--- src/rtl/alu_sequencer.sv ---
`default_nettype none
// ============================================================================
//  Module      : alu_sequencer
//  Description : Operand/program sequencer wrapped around a combinational ALU
//                stage. Holds operands A and B plus a small program RAM of
//                3-bit op codes. Each step request issues the op at the
//                current program counter for one cycle, then writes back
//                {A, B} <= {B, C} from the ALU result bus.
//  Ports       : clk_i/rst_i          clock, asynchronous active-high reset
//                en_i                 step request (1-cycle pulse, VSYNC)
//                seed_we_i/seed_i     operand load {A, B}
//                prog_we_i/_addr_i/_data_i  program RAM write port
//                len_i                index of last program entry
//                AB_o/ctl_o/en_o      operand bus, op code, enable to ALU
//                BC_i                 {B, C} result from ALU
//                pc_o/busy_o/wrap_o/overrun_o  status
//  Revision    : 1.0  initial release
// ============================================================================
module alu_sequencer #(
    parameter int WIDTH = 8,
    parameter int DEPTH = 8,
    parameter int PC_W  = 3
) (
    input  logic                 clk_i,
    input  logic                 rst_i,
    input  logic                 en_i,
    input  logic                 seed_we_i,
    input  logic [2*WIDTH-1:0]   seed_i,
    input  logic                 prog_we_i,
    input  logic [PC_W-1:0]      prog_addr_i,
    input  logic [2:0]           prog_data_i,
    input  logic [PC_W-1:0]      len_i,
    output logic [2*WIDTH-1:0]   AB_o,
    output logic [2:0]           ctl_o,
    output logic                 en_o,
    input  logic [2*WIDTH-1:0]   BC_i,
    output logic [PC_W-1:0]      pc_o,
    output logic                 busy_o,
    output logic                 wrap_o,
    output logic                 overrun_o
);

    localparam logic [0:0]      S_IDLE     = 1'b0;
    localparam logic [0:0]      S_EXEC     = 1'b1;
    localparam logic [2:0]      c_OP_RESET = 3'b100;
    localparam logic [PC_W-1:0] c_PC_LAST  = PC_W'(DEPTH - 1);

    logic [0:0]       r_state;
    logic [WIDTH-1:0] r_a;
    logic [WIDTH-1:0] r_b;
    logic [PC_W-1:0]  r_pc;
    logic [2:0]       r_prog [DEPTH];
    logic [2:0]       r_ctl;
    logic             r_en;
    logic             r_busy;
    logic             r_wrap;
    logic             r_ovr;

    logic [PC_W-1:0]  w_issue_pc;
    logic             w_last;

    // A seed arriving together with a step request restarts the program,
    // so the issued op must come from entry 0 rather than the old pc.
    assign w_issue_pc = seed_we_i ? '0 : r_pc;

    // >= rather than == so that lowering len_i below the pc still wraps on
    // the next step; the all-ones pc term bounds the pc when DEPTH < 8.
    assign w_last = (r_pc >= len_i) || (r_pc == c_PC_LAST);

    always_ff @(posedge clk_i or posedge rst_i) begin
        if (rst_i) begin
            r_state <= S_IDLE;
            r_a     <= '0;
            r_b     <= '0;
            r_pc    <= '0;
            r_ctl   <= '0;
            r_en    <= 1'b0;
            r_busy  <= 1'b0;
            r_wrap  <= 1'b0;
            r_ovr   <= 1'b0;
            for (int i = 0; i < DEPTH; i++) begin
                r_prog[i] <= c_OP_RESET;
            end
        end else begin
            r_wrap <= 1'b0;

            // The issue path below reads r_prog before this write lands,
            // so a same-edge write to prog[pc] issues the old op.
            if (prog_we_i) begin
                r_prog[prog_addr_i] <= prog_data_i;
            end

            case (r_state)
                S_IDLE: begin
                    if (en_i) begin
                        r_state <= S_EXEC;
                        r_ctl   <= r_prog[w_issue_pc];
                        r_en    <= 1'b1;
                        r_busy  <= 1'b1;
                    end
                end
                S_EXEC: begin
                    r_state <= S_IDLE;
                    r_en    <= 1'b0;
                    r_busy  <= 1'b0;
                    if (en_i) begin
                        r_ovr <= 1'b1;
                    end
                    if (!seed_we_i) begin
                        {r_a, r_b} <= BC_i;
                        if (w_last) begin
                            r_pc   <= '0;
                            r_wrap <= 1'b1;
                        end else begin
                            r_pc <= r_pc + 1'b1;
                        end
                    end
                end
                default: begin
                    r_state <= S_IDLE;
                end
            endcase

            // Seed has priority over the result capture and pc advance.
            if (seed_we_i) begin
                {r_a, r_b} <= seed_i;
                r_pc       <= '0;
                r_ovr      <= 1'b0;
            end
        end
    end

    assign AB_o      = {r_a, r_b};
    assign ctl_o     = r_ctl;
    assign en_o      = r_en;
    assign pc_o      = r_pc;
    assign busy_o    = r_busy;
    assign wrap_o    = r_wrap;
    assign overrun_o = r_ovr;

endmodule
`default_nettype wire
--- config.mk ---
export PLATFORM = asap7
export DESIGN_NAME = alu_sequencer
export DESIGN_NICKNAME = d
export VERILOG_FILES = /design/src/rtl/alu_sequencer.sv
export SDC_FILE = /design/constraint.sdc
export NUM_CORES = 1
export LEC_CHECK = 0
export ABC_AREA = 1
export BUFFER_PORTS_ARGS = -buffer_cell BUFx2_ASAP7_75t_R
export CAP_MARGIN = 0
export CELL_PAD_IN_SITES_DETAIL_PLACEMENT = 2
export CELL_PAD_IN_SITES_GLOBAL_PLACEMENT = 2
export CORE_ASPECT_RATIO = 1.2
export CORE_UTILIZATION = 36
export CORNER = TC
export CTS_CLUSTER_DIAMETER = 40
export DETAILED_ROUTE_END_ITERATION = 10
export GPL_TIMING_DRIVEN = 0
export PLACE_DENSITY_LB_ADDON = 0.1
export SLEW_MARGIN = 10
export SYNTH_ARGS = -nofsm -noshare
export SYNTH_HDL_FRONTEND = slang
export SYNTH_SLANG_ARGS = --single-unit
--- constraint.sdc ---
# times in ps, capacitances in fF
create_clock -name clk_i -period 260 [get_ports clk_i]
set_input_delay 13 -clock clk_i [delete_from_list [all_inputs] [get_ports clk_i]]
set_output_delay 13 -clock clk_i [all_outputs]
set_load 0.5 [all_outputs]
==> out/metrics.sh, run 1 <==
TNS_PS=0
PERIOD_NEEDED_PS=234
TIMING.RR.START='r_state'
DRT.ANTENNA.VIOLATING_NETS=0
SYNTHESIZED_AREA_FRACTION_OCCUPIED_BY_ADDER_CELLS=0
YOSYSSEQAREASHARE=0.477
WORST_IR_DROP_VDD_V=0.00333
CELL_WITH_THE_LARGEST_STAGE_DELAY_ON_THE_WORST_PATH='DFFASRHQNx1_ASAP7_75t_R'
ROUTED-WL-M3_UM=550
FINAL_GLOBAL_ROUTE_OVERFLOW_TOTAL=0
P_LEAK_nW=35.7
CLKSLEWWORSTSETUPHOLDPATHS_PS=27
TOTAL_CORE_AREA_UM2=108
TIMING.MAX_CAP.VIOLATIONS=0
FINAL.SETUP.WORST_SLACK_PS=26.4
DPL_WORST_SLACK_PS=42.2
FIRSTDRTPASSITERS=3
CRITICAL_PATH.MAX_FANOUT=10
POWER_DENSITY_nW_PER_UM2=10700
FINALWIRELENGTH_UM=1020
DIE_W_UM=11.6
HTREEDEPTH=2
SYNTH_WARNINGS=1
TIMING.FINAL.HOLD_VIOLATIONS=0
NETLIST_AREA_PRE_PLACE_UM2=39.7
PATH_BUF_INV=2
PLACE.PORT_BUFFERS=71
CTS_NUM_SINKS=50
FIN_CRIT_SH=0.899
WORST_SLEW_PIN_SLEW_PS=127
DETAIL_ROUTE.VIAS_PER_CELL=5.79
SYNTH-COMPOUND-AREA-SHARE=0.263
DRC_VIOLATION_COUNT_AFTER_ROUTING=0
LAYOUT_NETS=501
ROUTE.M4.WL_UM=53
AREA.GROWTH.SYNTH_TO_FINAL_PCT=36.5
SETUP.WORST_PATH.CLASS='reg2reg'
START_UTIL=0.366
SYNTHESIS.INSTANCES=280
CRITICAL_PATH_START_TYPE='flip-flop'
DIODES=0
COUNT_OF_STATE_ELEMENTS_AFTER_SYNTHESIS=50
TOTALPOWERFINAL_uW=581
COMBINATIONAL_FAMILY_WITH_THE_MOST_AREA_AFTER_SYNTHESIS='compound AO/OA/AOI/OAI gates'
CP-END-KIND='flip-flop'
CTS_TREE='done'
MAX-SLEW-MARGIN-REL=0.602
RSZ0062_AT_GRT='no'
DP_HPWL_UM=721
YOSYSTOPAREACELLSHARE=0.477
MULTIINPUTGATEAREA_UM2=16.9
SETUP_VIOL=0
CTS_INSERTED_BUFFERS=5
CRITICAL-PATH-MAX-STAGE-DELAY_PS=75
LARGEST_NET_DEGREE_AT_THE_START_OF_GLOBAL_ROUTING=27
CLK_PATH_BUF_DEPTH=2
AVERAGE_WIRE_PER_CELL_IN_THE_ROUTED_DESIGN_UM=1.88
VIA_COUNT_OF_THE_FIRST_GLOBAL_ROUTING_PASS=3180
GPL.FINAL_WEIGHTED_CONGESTION=0.520
CTS-ROOT-BUF='BUFx4_ASAP7_75t_R'
FILLERINSTANCES=786
FINAL_LAYOUT_SIZE_SUFFIX_GT1_FRAC=0.346
DIE-HEIGHT_UM=13.5
RUN_STATUS='finished, final reports clean'
CP_DATA_REQUIRED_TIME_PS=301
GRT_PASS1_WL_UM=1660
FINALINSTANCEAREA_UM2=54.2
SYNTH.LIB_CELLS_USED.DISTINCT=26
POST_SYNTH_XOR_AREA_FRACTION=0
FP-ROW-COUNT=42
CTS_RESIZED=0
TOP_LEVEL_PORTS=72
SIMPLE_LOGIC_CELL_FRACTION_OF_THE_SYNTHESIZED_AREA=0.163
DIE-AREA_UM2=156
SKEW_PS=3.82
CRIT_ARRIVAL_PS=275
NUMBER_OF_BUFFERS_INSERTED_BY_HOLD_REPAIR_AT_CTS=47
GLOBALROUTETOTALUTIL=0.0835
DPL-INSTANCE-AREA_UM2=49.8
CRIT_FAMILY='flip-flops'
WORSTHOLDPATHTYPE='in2reg'
DETAIL_ROUTE.WIRELENGTH.M2_UM=376
CLOCK.FMAX_MHz=4280
POST_SYNTH_MAIN_AREA_CONTRIBUTORS='DFFASRHQNx1_ASAP7_75t_R 48%, AO21x1_ASAP7_75t_R 9.3%, NOR2x1_ASAP7_75t_R 6.4%'
MIN-DELAY-START='prog_data_i[2]'
WORSTPATHCELLLIST='NOR2x1, BUFx2, AO22x1, BUFx2, AO21x1'
ROUTED_VIA_COUNT=3127
POST_CTS.REPAIR.SETUP_BUFFERS=0
FINALMAXSLEWVIOLATIONS=0
DRT-INITIAL-DRC-COUNT=26
YOSYSTOPAREACELL='DFFASRHQNx1_ASAP7_75t_R'
TIMING.CRITICAL_PATH.MODE_CELL='BUFx2_ASAP7_75t_R'
SYN_AREA_PER_CELL_UM2=0.142
SETUP.WORST_PATH.START='r_state'
SEQCELLAREA_UM2=19.0
CLOCK_INSERTION_DELAY_AT_THE_LATER_PIN_OF_THE_SKEW_REPORT_PS=58
==> cells in the final DEF (no fill, tap or decap) <==
cell / count
BUFx2_ASAP7_75t_R: 122
OAI21x1_ASAP7_75t_R: 19
NAND3x1_ASAP7_75t_R: 1
INVx1_ASAP7_75t_R: 48
OAI22x1_ASAP7_75t_R: 2
AND3x1_ASAP7_75t_R: 4
BUFx10_ASAP7_75t_R: 1
NAND2x1_ASAP7_75t_R: 20
DFFASRHQNx1_ASAP7_75t_R: 50
OR3x1_ASAP7_75t_R: 4
NOR2x2_ASAP7_75t_R: 3
NOR3x1_ASAP7_75t_R: 2
INVx2_ASAP7_75t_R: 3
BUFx3_ASAP7_75t_R: 2
TIEHIx1_ASAP7_75t_R: 50
NOR2x1_ASAP7_75t_R: 29
NAND2x2_ASAP7_75t_R: 1
OA21x2_ASAP7_75t_R: 8
BUFx4f_ASAP7_75t_R: 1
BUFx12f_ASAP7_75t_R: 1
AND2x2_ASAP7_75t_R: 5
BUFx8_ASAP7_75t_R: 1
BUFx4_ASAP7_75t_R: 5
AO21x1_ASAP7_75t_R: 42
BUFx6f_ASAP7_75t_R: 3
BUFx16f_ASAP7_75t_R: 2
AOI22x1_ASAP7_75t_R: 1
AOI21x1_ASAP7_75t_R: 9
AO22x1_ASAP7_75t_R: 17
==> per-stage QoR <==
stage,hold slack [ps],util,std cells
after global routing,0.594,0.500,540
after detailed placement,37.0,0.460,485
after CTS,0.267,0.500,540
after global placement,37.1,0.456,484
final,1.21,0.500,540
after floorplan,19.7,-,329
==> where the power goes <==
group | switching (mW) | internal, mW | total (mW)
sequential | 0.0202 | 0.228 | 0.248
clock | 0.0716 | 0.0677 | 0.139
combinational | 0.0971 | 0.0966 | 0.194
==> final cells by class <==
cell class	instances	area share
Tap cell	84	0.0452
Tie cell	50	0.0404
Inverter	51	0.0420
Multi-Input combinational cell	167	0.312
Sequential cell	50	0.350
Clock buffer	8	0.0178
Buffer	11	0.0282
Timing Repair Buffer	119	0.165
==> worst paths after layout <==
check / endpoint / slack [ps] / depth (start not counted)
max: r_b[5] / 26 / 5
min: r_prog[23] / 1 / 3
max reg2reg: r_b[5] / 26 / 5
min reg2reg: r_a[1] / 70 / 2
max in group asynchronous: r_prog[14] / 145 / 5
min in group asynchronous: r_a[2] / 12 / 4
==> tightest hold or removal path: stages <==
cell and delay [ps]:
BUFx2_ASAP7_75t_R 15, BUFx2_ASAP7_75t_R 25, AO21x1_ASAP7_75t_R 24
==> cells by family after synthesis <==
kind of cell           Yosys count
AO/OA/AOI/OAI                   98
AND/OR/NAND/NOR                 69
buffers and inverters           62
flip-flops                      50
other                            1
==> state kept, by name, summed over array words and instances (netlist names) <==
name and count:
wrap_o 1, busy_o 1, r_a 8, pc_o 3
ctl_o 3, r_prog 24, r_state 1, overrun_o 1
r_b 8
==> synth_stat cells, drive strengths merged <==
cell type  instances
INV               51
DFFASRHQN         50
AO21              42
NOR2              32
NAND2             21
OAI21             19
AO22              17
BUF               11
AOI21              9
OA21               8
AND2               5
AND3               4
OR3                4
NOR3               2
OAI22              2
AOI22              1
NAND3              1
TIEHI              1
==> per-layer routing <==
layer  global-route usage  vias to the layer above  part of all wire
M6                      0                        0                 0
M2                  0.169                     1754              0.37
M4                 0.0206                       41             0.052
M7                      0                        -                 0
M3                  0.190                      127              0.54
M5                 0.0237                        0             0.034
M1                      -                     1205                 -
Power figures use the tool's default switching activity.
==> run 2, diff against run 1 <==
- PLACE_DENSITY_LB_ADDON: 0.1 -> 0.25
==> out/metrics.sh, run 2 (synthesis gave the netlist of run 1 again) <==
DIODES=0
WORSTHOLDPATHTYPE='in2reg'
FINALWIRELENGTH_UM=1060
LAYOUT.CELLS.MOST_COMMON='BUFx2_ASAP7_75t_R'
DPL.CELL_COUNT=486
FINALMAXSLEWVIOLATIONS=0
SKEW_PS=5.35
CP-END-KIND='flip-flop'
GRT_PASS1_WL_UM=1710
VIA_COUNT_OF_THE_FIRST_GLOBAL_ROUTING_PASS=3303
CTS-ROOT-BUF='BUFx4_ASAP7_75t_R'
CTS_RESIZED=0
CLK_NETWORK_PWR_SHARE=0.206
CLKSLEWWORSTSETUPHOLDPATHS_PS=28
CRITICAL_PATH.MAX_FANOUT=10
P_LEAK_nW=36.2
CTS_INSERTED_BUFFERS=5
CELLINTERNALPOWER_uW=375
ROUTED_VIA_COUNT=3088
LARGEST_NET_DEGREE_AT_THE_START_OF_GLOBAL_ROUTING=23
GPL.FINAL_WEIGHTED_CONGESTION=0.526
CLOCK_INSERTION_DELAY_AT_THE_LATER_PIN_OF_THE_SKEW_REPORT_PS=60
FIRSTDRTPASSITERS=4
FINAL_LAYOUT_SIZE_SUFFIX_GT1_FRAC=0.352
HTREEDEPTH=2
DP_HPWL_UM=728
PERIOD_NEEDED_PS=239
DIE-HEIGHT_UM=13.5
LAYOUT_NETS=507
PLACE.PORT_BUFFERS=71
CRITICAL-PATH-MAX-STAGE-DELAY_PS=75
CRIT_ARRIVAL_PS=279
DRT-INITIAL-DRC-COUNT=34
RR_WORST_DEPTH=5
TIMING.MAX_CAP.VIOLATIONS=0
FINAL-INSTANCE-COUNT-EXCL-FILL=544
DRC_VIOLATION_COUNT_AFTER_ROUTING=0
TOTALPOWERFINAL_uW=561
DIE-AREA_UM2=156
FINAL_GLOBAL_ROUTE_OVERFLOW_TOTAL=0
AVERAGE_WIRE_PER_CELL_IN_THE_ROUTED_DESIGN_UM=1.95
FP-ROW-COUNT=42
TOTAL_CORE_AREA_UM2=108
MAX-SLEW-MARGIN-REL=0.811
FIN_UTIL=0.504
SWITCHING_SHARE=0.332
RUN_STATUS='finished, final reports clean'
FIN_CRIT_SH=0.920
NETSWITCHINGPOWER_uW=186
DIE_W_UM=11.6
TOP_LEVEL_PORTS=72
DEPTH_OF_THE_WORST_HOLD_TIMING_PATH=3
WORST_SLEW_PIN_SLEW_PS=60.4
DPL-INSTANCE-AREA_UM2=50.1
REG_TOP3='r_prog x24, r_a x8, r_b x8'
DETAIL_ROUTE.VIAS_PER_CELL=5.68
FINALINSTANCEAREA_UM2=54.6
CELL_WITH_THE_LARGEST_STAGE_DELAY_ON_THE_WORST_PATH='DFFASRHQNx1_ASAP7_75t_R'
CP_DATA_REQUIRED_TIME_PS=300
CRITICAL_PATH_START_TYPE='flip-flop'
DRT.ANTENNA.VIOLATING_NETS=0
REGISTER_NAME_WITH_THE_MOST_FLOPS='r_prog'
SETUP_VIOL=0
RSZ0062_AT_GRT='no'
TIMING.FINAL.HOLD_VIOLATIONS=0
WORSTPATHCELLLIST='NOR2x1, BUFx2, AO22x1, BUFx2, AO21x1'
COMMONEST_CELLS_AFTER_ROUTING_FILL_AND_TAPS_ASIDE='126 x BUFx2_ASAP7_75t_R, 50 x DFFASRHQNx1_ASAP7_75t_R, 50 x TIEHIx1_ASAP7_75t_R'
SEQ_POWER_SHARE=0.443
AREA.GROWTH.SYNTH_TO_FINAL_PCT=37.5
START_UTIL=0.366
SETUP.WORST_PATH.CLASS='reg2reg'
CLOCK.FMAX_MHz=4180
SHARE_COMB_OF_TOTAL_POWER=0.351
GLOBALROUTETOTALUTIL=0.0863
CLK_PATH_BUF_DEPTH=2
WORST_IR_DROP_VDD_V=0.00325
NUMBER_OF_FLIP_FLOPS_UNDER_THE_LARGEST_REGISTER_NAME=24
TIMING.CRITICAL_PATH.MODE_CELL='BUFx2_ASAP7_75t_R'
POWER_DENSITY_nW_PER_UM2=10300
CTS_TREE='done'
CTS_NUM_SINKS=50
run 2: cell count changes in the layout (fill, tap and decap cells not counted), sizes merged:
cell,delta
BUF,+4
run 2: what timing repair did:
| action | 4_1_cts | 5_1_grt |
|---|---|---|
| hold endpoints to repair | 64 | 3 |
| hold buffers | 50 | 2 |
| setup buffers | 0 | 0 |
run 2: per-stage QoR:
stage,hold slack (ps),setup TNS (ps),worst slack (ps)
final,1.19,0,20.7
after global routing,1.10,0,11.8
after CTS,0.887,0,27.7
after detailed placement,25.7,0,42.3
after global placement,36.8,-276,-36.4
after floorplan,19.7,0,42.7
run 2: final timing paths:
check	from	endpoint	slack (ps)
min	prog_data_i[0]	r_prog[3]	1
max in group asynchronous	rst_i	r_prog[14]	187
max	r_state	r_b[4]	21
min reg2reg	overrun_o	overrun_o	70
max reg2reg	r_state	r_b[4]	21
min in group asynchronous	rst_i	r_b[7]	7
run 2: power groups by stage:
stage | combinational (mW) | clock [mW] | sequential [mW]
after floorplan | 0.133 | 0 | 0.251
after global placement | 0.174 | 0 | 0.254
after detailed placement | 0.180 | 0 | 0.254
after CTS | 0.196 | 0.118 | 0.249
after global routing | 0.209 | 0.126 | 0.251
final | 0.197 | 0.116 | 0.248
run 2: layout make-up:
cell class                 count  area, µm²
timing repair buffer         125       9.61
sequential                    50       19.0
tap                           84       2.45
fill                         787       53.8
tie                           50       2.19
clock buffer                   6      0.685
buffer                        11       1.53
inverter                      51       2.27
multi-input combinational    167       16.9
run 2: worst max-delay path: cells and delay by family (launching register included):
kind,cells,cell delay (ps)
DFF,1,75
AOI/OAI and AO/OA,2,43
buffers and inverters,2,61
and+or+nand+nor,1,40
run 2: layer usage:
metal	share of wire	wire length [µm]	global-route usage	vias to the layer above
M6	0	0	0	0
M2	0.37	392	0.174	1717
M5	0.029	31	0.0221	0
M7	0	0	0	-
M3	0.55	583	0.198	119
M4	0.053	56	0.0224	37
M1	-	-	-	1215
==> run 3, diff against run 2 <==
- CORE_ASPECT_RATIO: 1.2 -> unset
==> out/metrics.sh, run 3 (synthesis gave the netlist of run 1 again) <==
CELLINTERNALPOWER_uW=387
FINAL.SETUP.WORST_SLACK_PS=11.4
TIMING.CRITICAL_PATH.MODE_CELL='BUFx2_ASAP7_75t_R'
REGISTER_NAME_WITH_THE_MOST_FLOPS='r_prog'
FINAL_GLOBAL_ROUTE_OVERFLOW_TOTAL=0
SKEW_PS=6.22
START_UTIL=0.371
GPL.FINAL_WEIGHTED_CONGESTION=0.509
FINALWIRELENGTH_UM=1280
AVERAGE_WIRE_PER_CELL_IN_THE_ROUTED_DESIGN_UM=2.25
DIODES=0
SETUP.WORST_PATH.CLASS='reg2reg'
LAYOUT.CELLS.MOST_COMMON='BUFx2_ASAP7_75t_R'
RUN_STATUS='finished, final reports clean'
ROUTED_VIA_COUNT=3398
CTS_TREE='done'
CRIT_FAMILY='flip-flops'
CLK_PATH_BUF_DEPTH=2
DRC_VIOLATION_COUNT_AFTER_ROUTING=0
SEQ_POWER_SHARE=0.422
ROUTE.M4.WL_UM=79
MAX-SLEW-MARGIN-REL=0.804
FIRSTDRTPASSITERS=2
NUMBER_OF_FLIP_FLOPS_UNDER_THE_LARGEST_REGISTER_NAME=24
LAYOUT_NETS=537
DPL_WORST_SLACK_PS=44.2
VIA_COUNT_OF_THE_FIRST_GLOBAL_ROUTING_PASS=3490
HTREEDEPTH=2
WORSTPATHCELLLIST='NOR2x2, BUFx2, AO22x1, BUFx2, AO21x1, BUFx2'
POWER_DENSITY_nW_PER_UM2=10400
CELL_WITH_THE_LARGEST_STAGE_DELAY_ON_THE_WORST_PATH='DFFASRHQNx1_ASAP7_75t_R'
P_LEAK_nW=38.5
CP_DATA_REQUIRED_TIME_PS=305
ROUTED-WL-M3_UM=692
AREA.GROWTH.SYNTH_TO_FINAL_PCT=42.9
DETAIL_ROUTE.VIAS_PER_CELL=5.98
COMMONEST_CELLS_AFTER_ROUTING_FILL_AND_TAPS_ASIDE='161 x BUFx2_ASAP7_75t_R, 50 x DFFASRHQNx1_ASAP7_75t_R, 50 x TIEHIx1_ASAP7_75t_R'
RSZ0062_AT_GRT='no'
CRITICAL-PATH-MAX-STAGE-DELAY_PS=85
GLOBALROUTETOTALUTIL=0.102
DRT-INITIAL-DRC-COUNT=48
CP-END-KIND='flip-flop'
WORST_CASE_HOLD_SLACK_PS=4.07
POST_CTS.REPAIR.SETUP_BUFFERS=0
CLKSLEWWORSTSETUPHOLDPATHS_PS=47
SHARE_COMB_OF_TOTAL_POWER=0.359
FINALMAXSLEWVIOLATIONS=0
GRT_PASS1_WL_UM=1960
DRT.ANTENNA.VIOLATING_NETS=0
PERIOD_NEEDED_PS=249
WORST_IR_DROP_VDD_V=0.00328
LARGEST_NET_DEGREE_AT_THE_START_OF_GLOBAL_ROUTING=23
DETAIL_ROUTE.WIRELENGTH.M2_UM=477
CTS_INSERTED_BUFFERS=5
REG_TOP3='r_prog x24, r_a x8, r_b x8'
FIN_CRIT_SH=0.956
WORST_SLEW_PIN_SLEW_PS=62.8
CLOCK_INSERTION_DELAY_AT_THE_LATER_PIN_OF_THE_SKEW_REPORT_PS=60
FINAL_LAYOUT_SIZE_SUFFIX_GT1_FRAC=0.396
DIE-AREA_UM2=156
CTS_NUM_SINKS=50
TIMING.MAX_CAP.VIOLATIONS=0
CRIT_ARRIVAL_PS=294
PLACE.PORT_BUFFERS=71
TOP_LEVEL_PORTS=72
SWITCHING_SHARE=0.346
PATH_BUF_INV=3
DIE-HEIGHT_UM=12.5
FP-ROW-COUNT=38
TOTAL_CORE_AREA_UM2=107
CLOCK.FMAX_MHz=4020
CRITICAL_PATH.MAX_FANOUT=10
NETSWITCHINGPOWER_uW=204
DIE_W_UM=12.5
WORSTHOLDPATHTYPE='in2reg'
TIMING.FINAL.HOLD_VIOLATIONS=0
SETUP_VIOL=0
DP_HPWL_UM=739
CLK_NETWORK_PWR_SHARE=0.219
CTS-ROOT-BUF='BUFx2_ASAP7_75t_R'
CRITICAL_PATH_START_TYPE='flip-flop'
## run 3: area by class of cell
| cell class | count | area [µm²] |
|---|---|---|
| clock buffer | 7 | 0.773 |
| buffer | 11 | 1.53 |
| tap | 76 | 2.22 |
| fill | 774 | 50.2 |
| timing repair buffer | 155 | 11.7 |
| clock inverter | 1 | 0.0729 |
| multi-input combinational | 167 | 17.0 |
| sequential | 50 | 19.0 |
| tie | 50 | 2.19 |
| inverter | 51 | 2.27 |
## run 3: metal layers
metal / global-route usage / vias up / share of wire
M7: 0 / - / 0
M6: 0 / 0 / 0
M5: 0.0198 / 0 / 0.021
M4: 0.0241 / 36 / 0.062
M3: 0.234 / 142 / 0.54
M2: 0.215 / 1943 / 0.37
M1: - / 1277 / -
## run 3: repair_timing
| item | 4_1_cts | 5_1_grt |
|---|---|---|
| hold buffers | 80 | 2 |
| endpoints found under the setup margin | 0 | 8 |
| endpoints found under the hold margin | 87 | 2 |
| gates resized for setup | 0 | 1 |
## run 3: stage by stage
step                      TNS, ps  instances  total power, mW   util  area (µm²)
after floorplan                 0        329            0.384      -        41.8
after global placement       -260        476            0.428  0.460        49.2
after detailed placement        0        478            0.434  0.466        49.8
after CTS                       0        566            0.584  0.528        56.5
after global routing            0        568            0.612  0.530        56.7
final                           0        568            0.591  0.530        56.7
## run 3: power by group through the flow
stage	Clock (mW)	Combinational (mW)	Sequential (mW)
floorplan	0	0.133	0.251
global placement	0	0.174	0.254
detailed placement	0	0.179	0.255
CTS	0.131	0.205	0.248
global route	0.137	0.223	0.252
finish	0.130	0.212	0.249
## run 3: path summary, 6_finish.rpt
| check | endpoint | slack (ps) | from | cells past startpoint |
|---|---|---|---|---|
| hold / removal | r_prog[11] | 4 | prog_addr_i[2] | 3 |
| setup reg to reg | r_b[4] | 11 | r_state | 6 |
| min in group asynchronous | r_prog[18] | 19 | rst_i | 6 |
| max in group asynchronous | r_prog[17] | 192 | rst_i | 6 |
| hold reg to reg | r_prog[18] | 71 | r_prog[18] | 2 |
| setup / recovery | r_b[4] | 11 | r_state | 6 |
## run 3: worst min-delay path: cells and delay by family
kind                   cells  cell delay [ps]
and+or+nand+nor            1               29
AOI/OAI and AO/OA          1               25
buffers and inverters      1               20
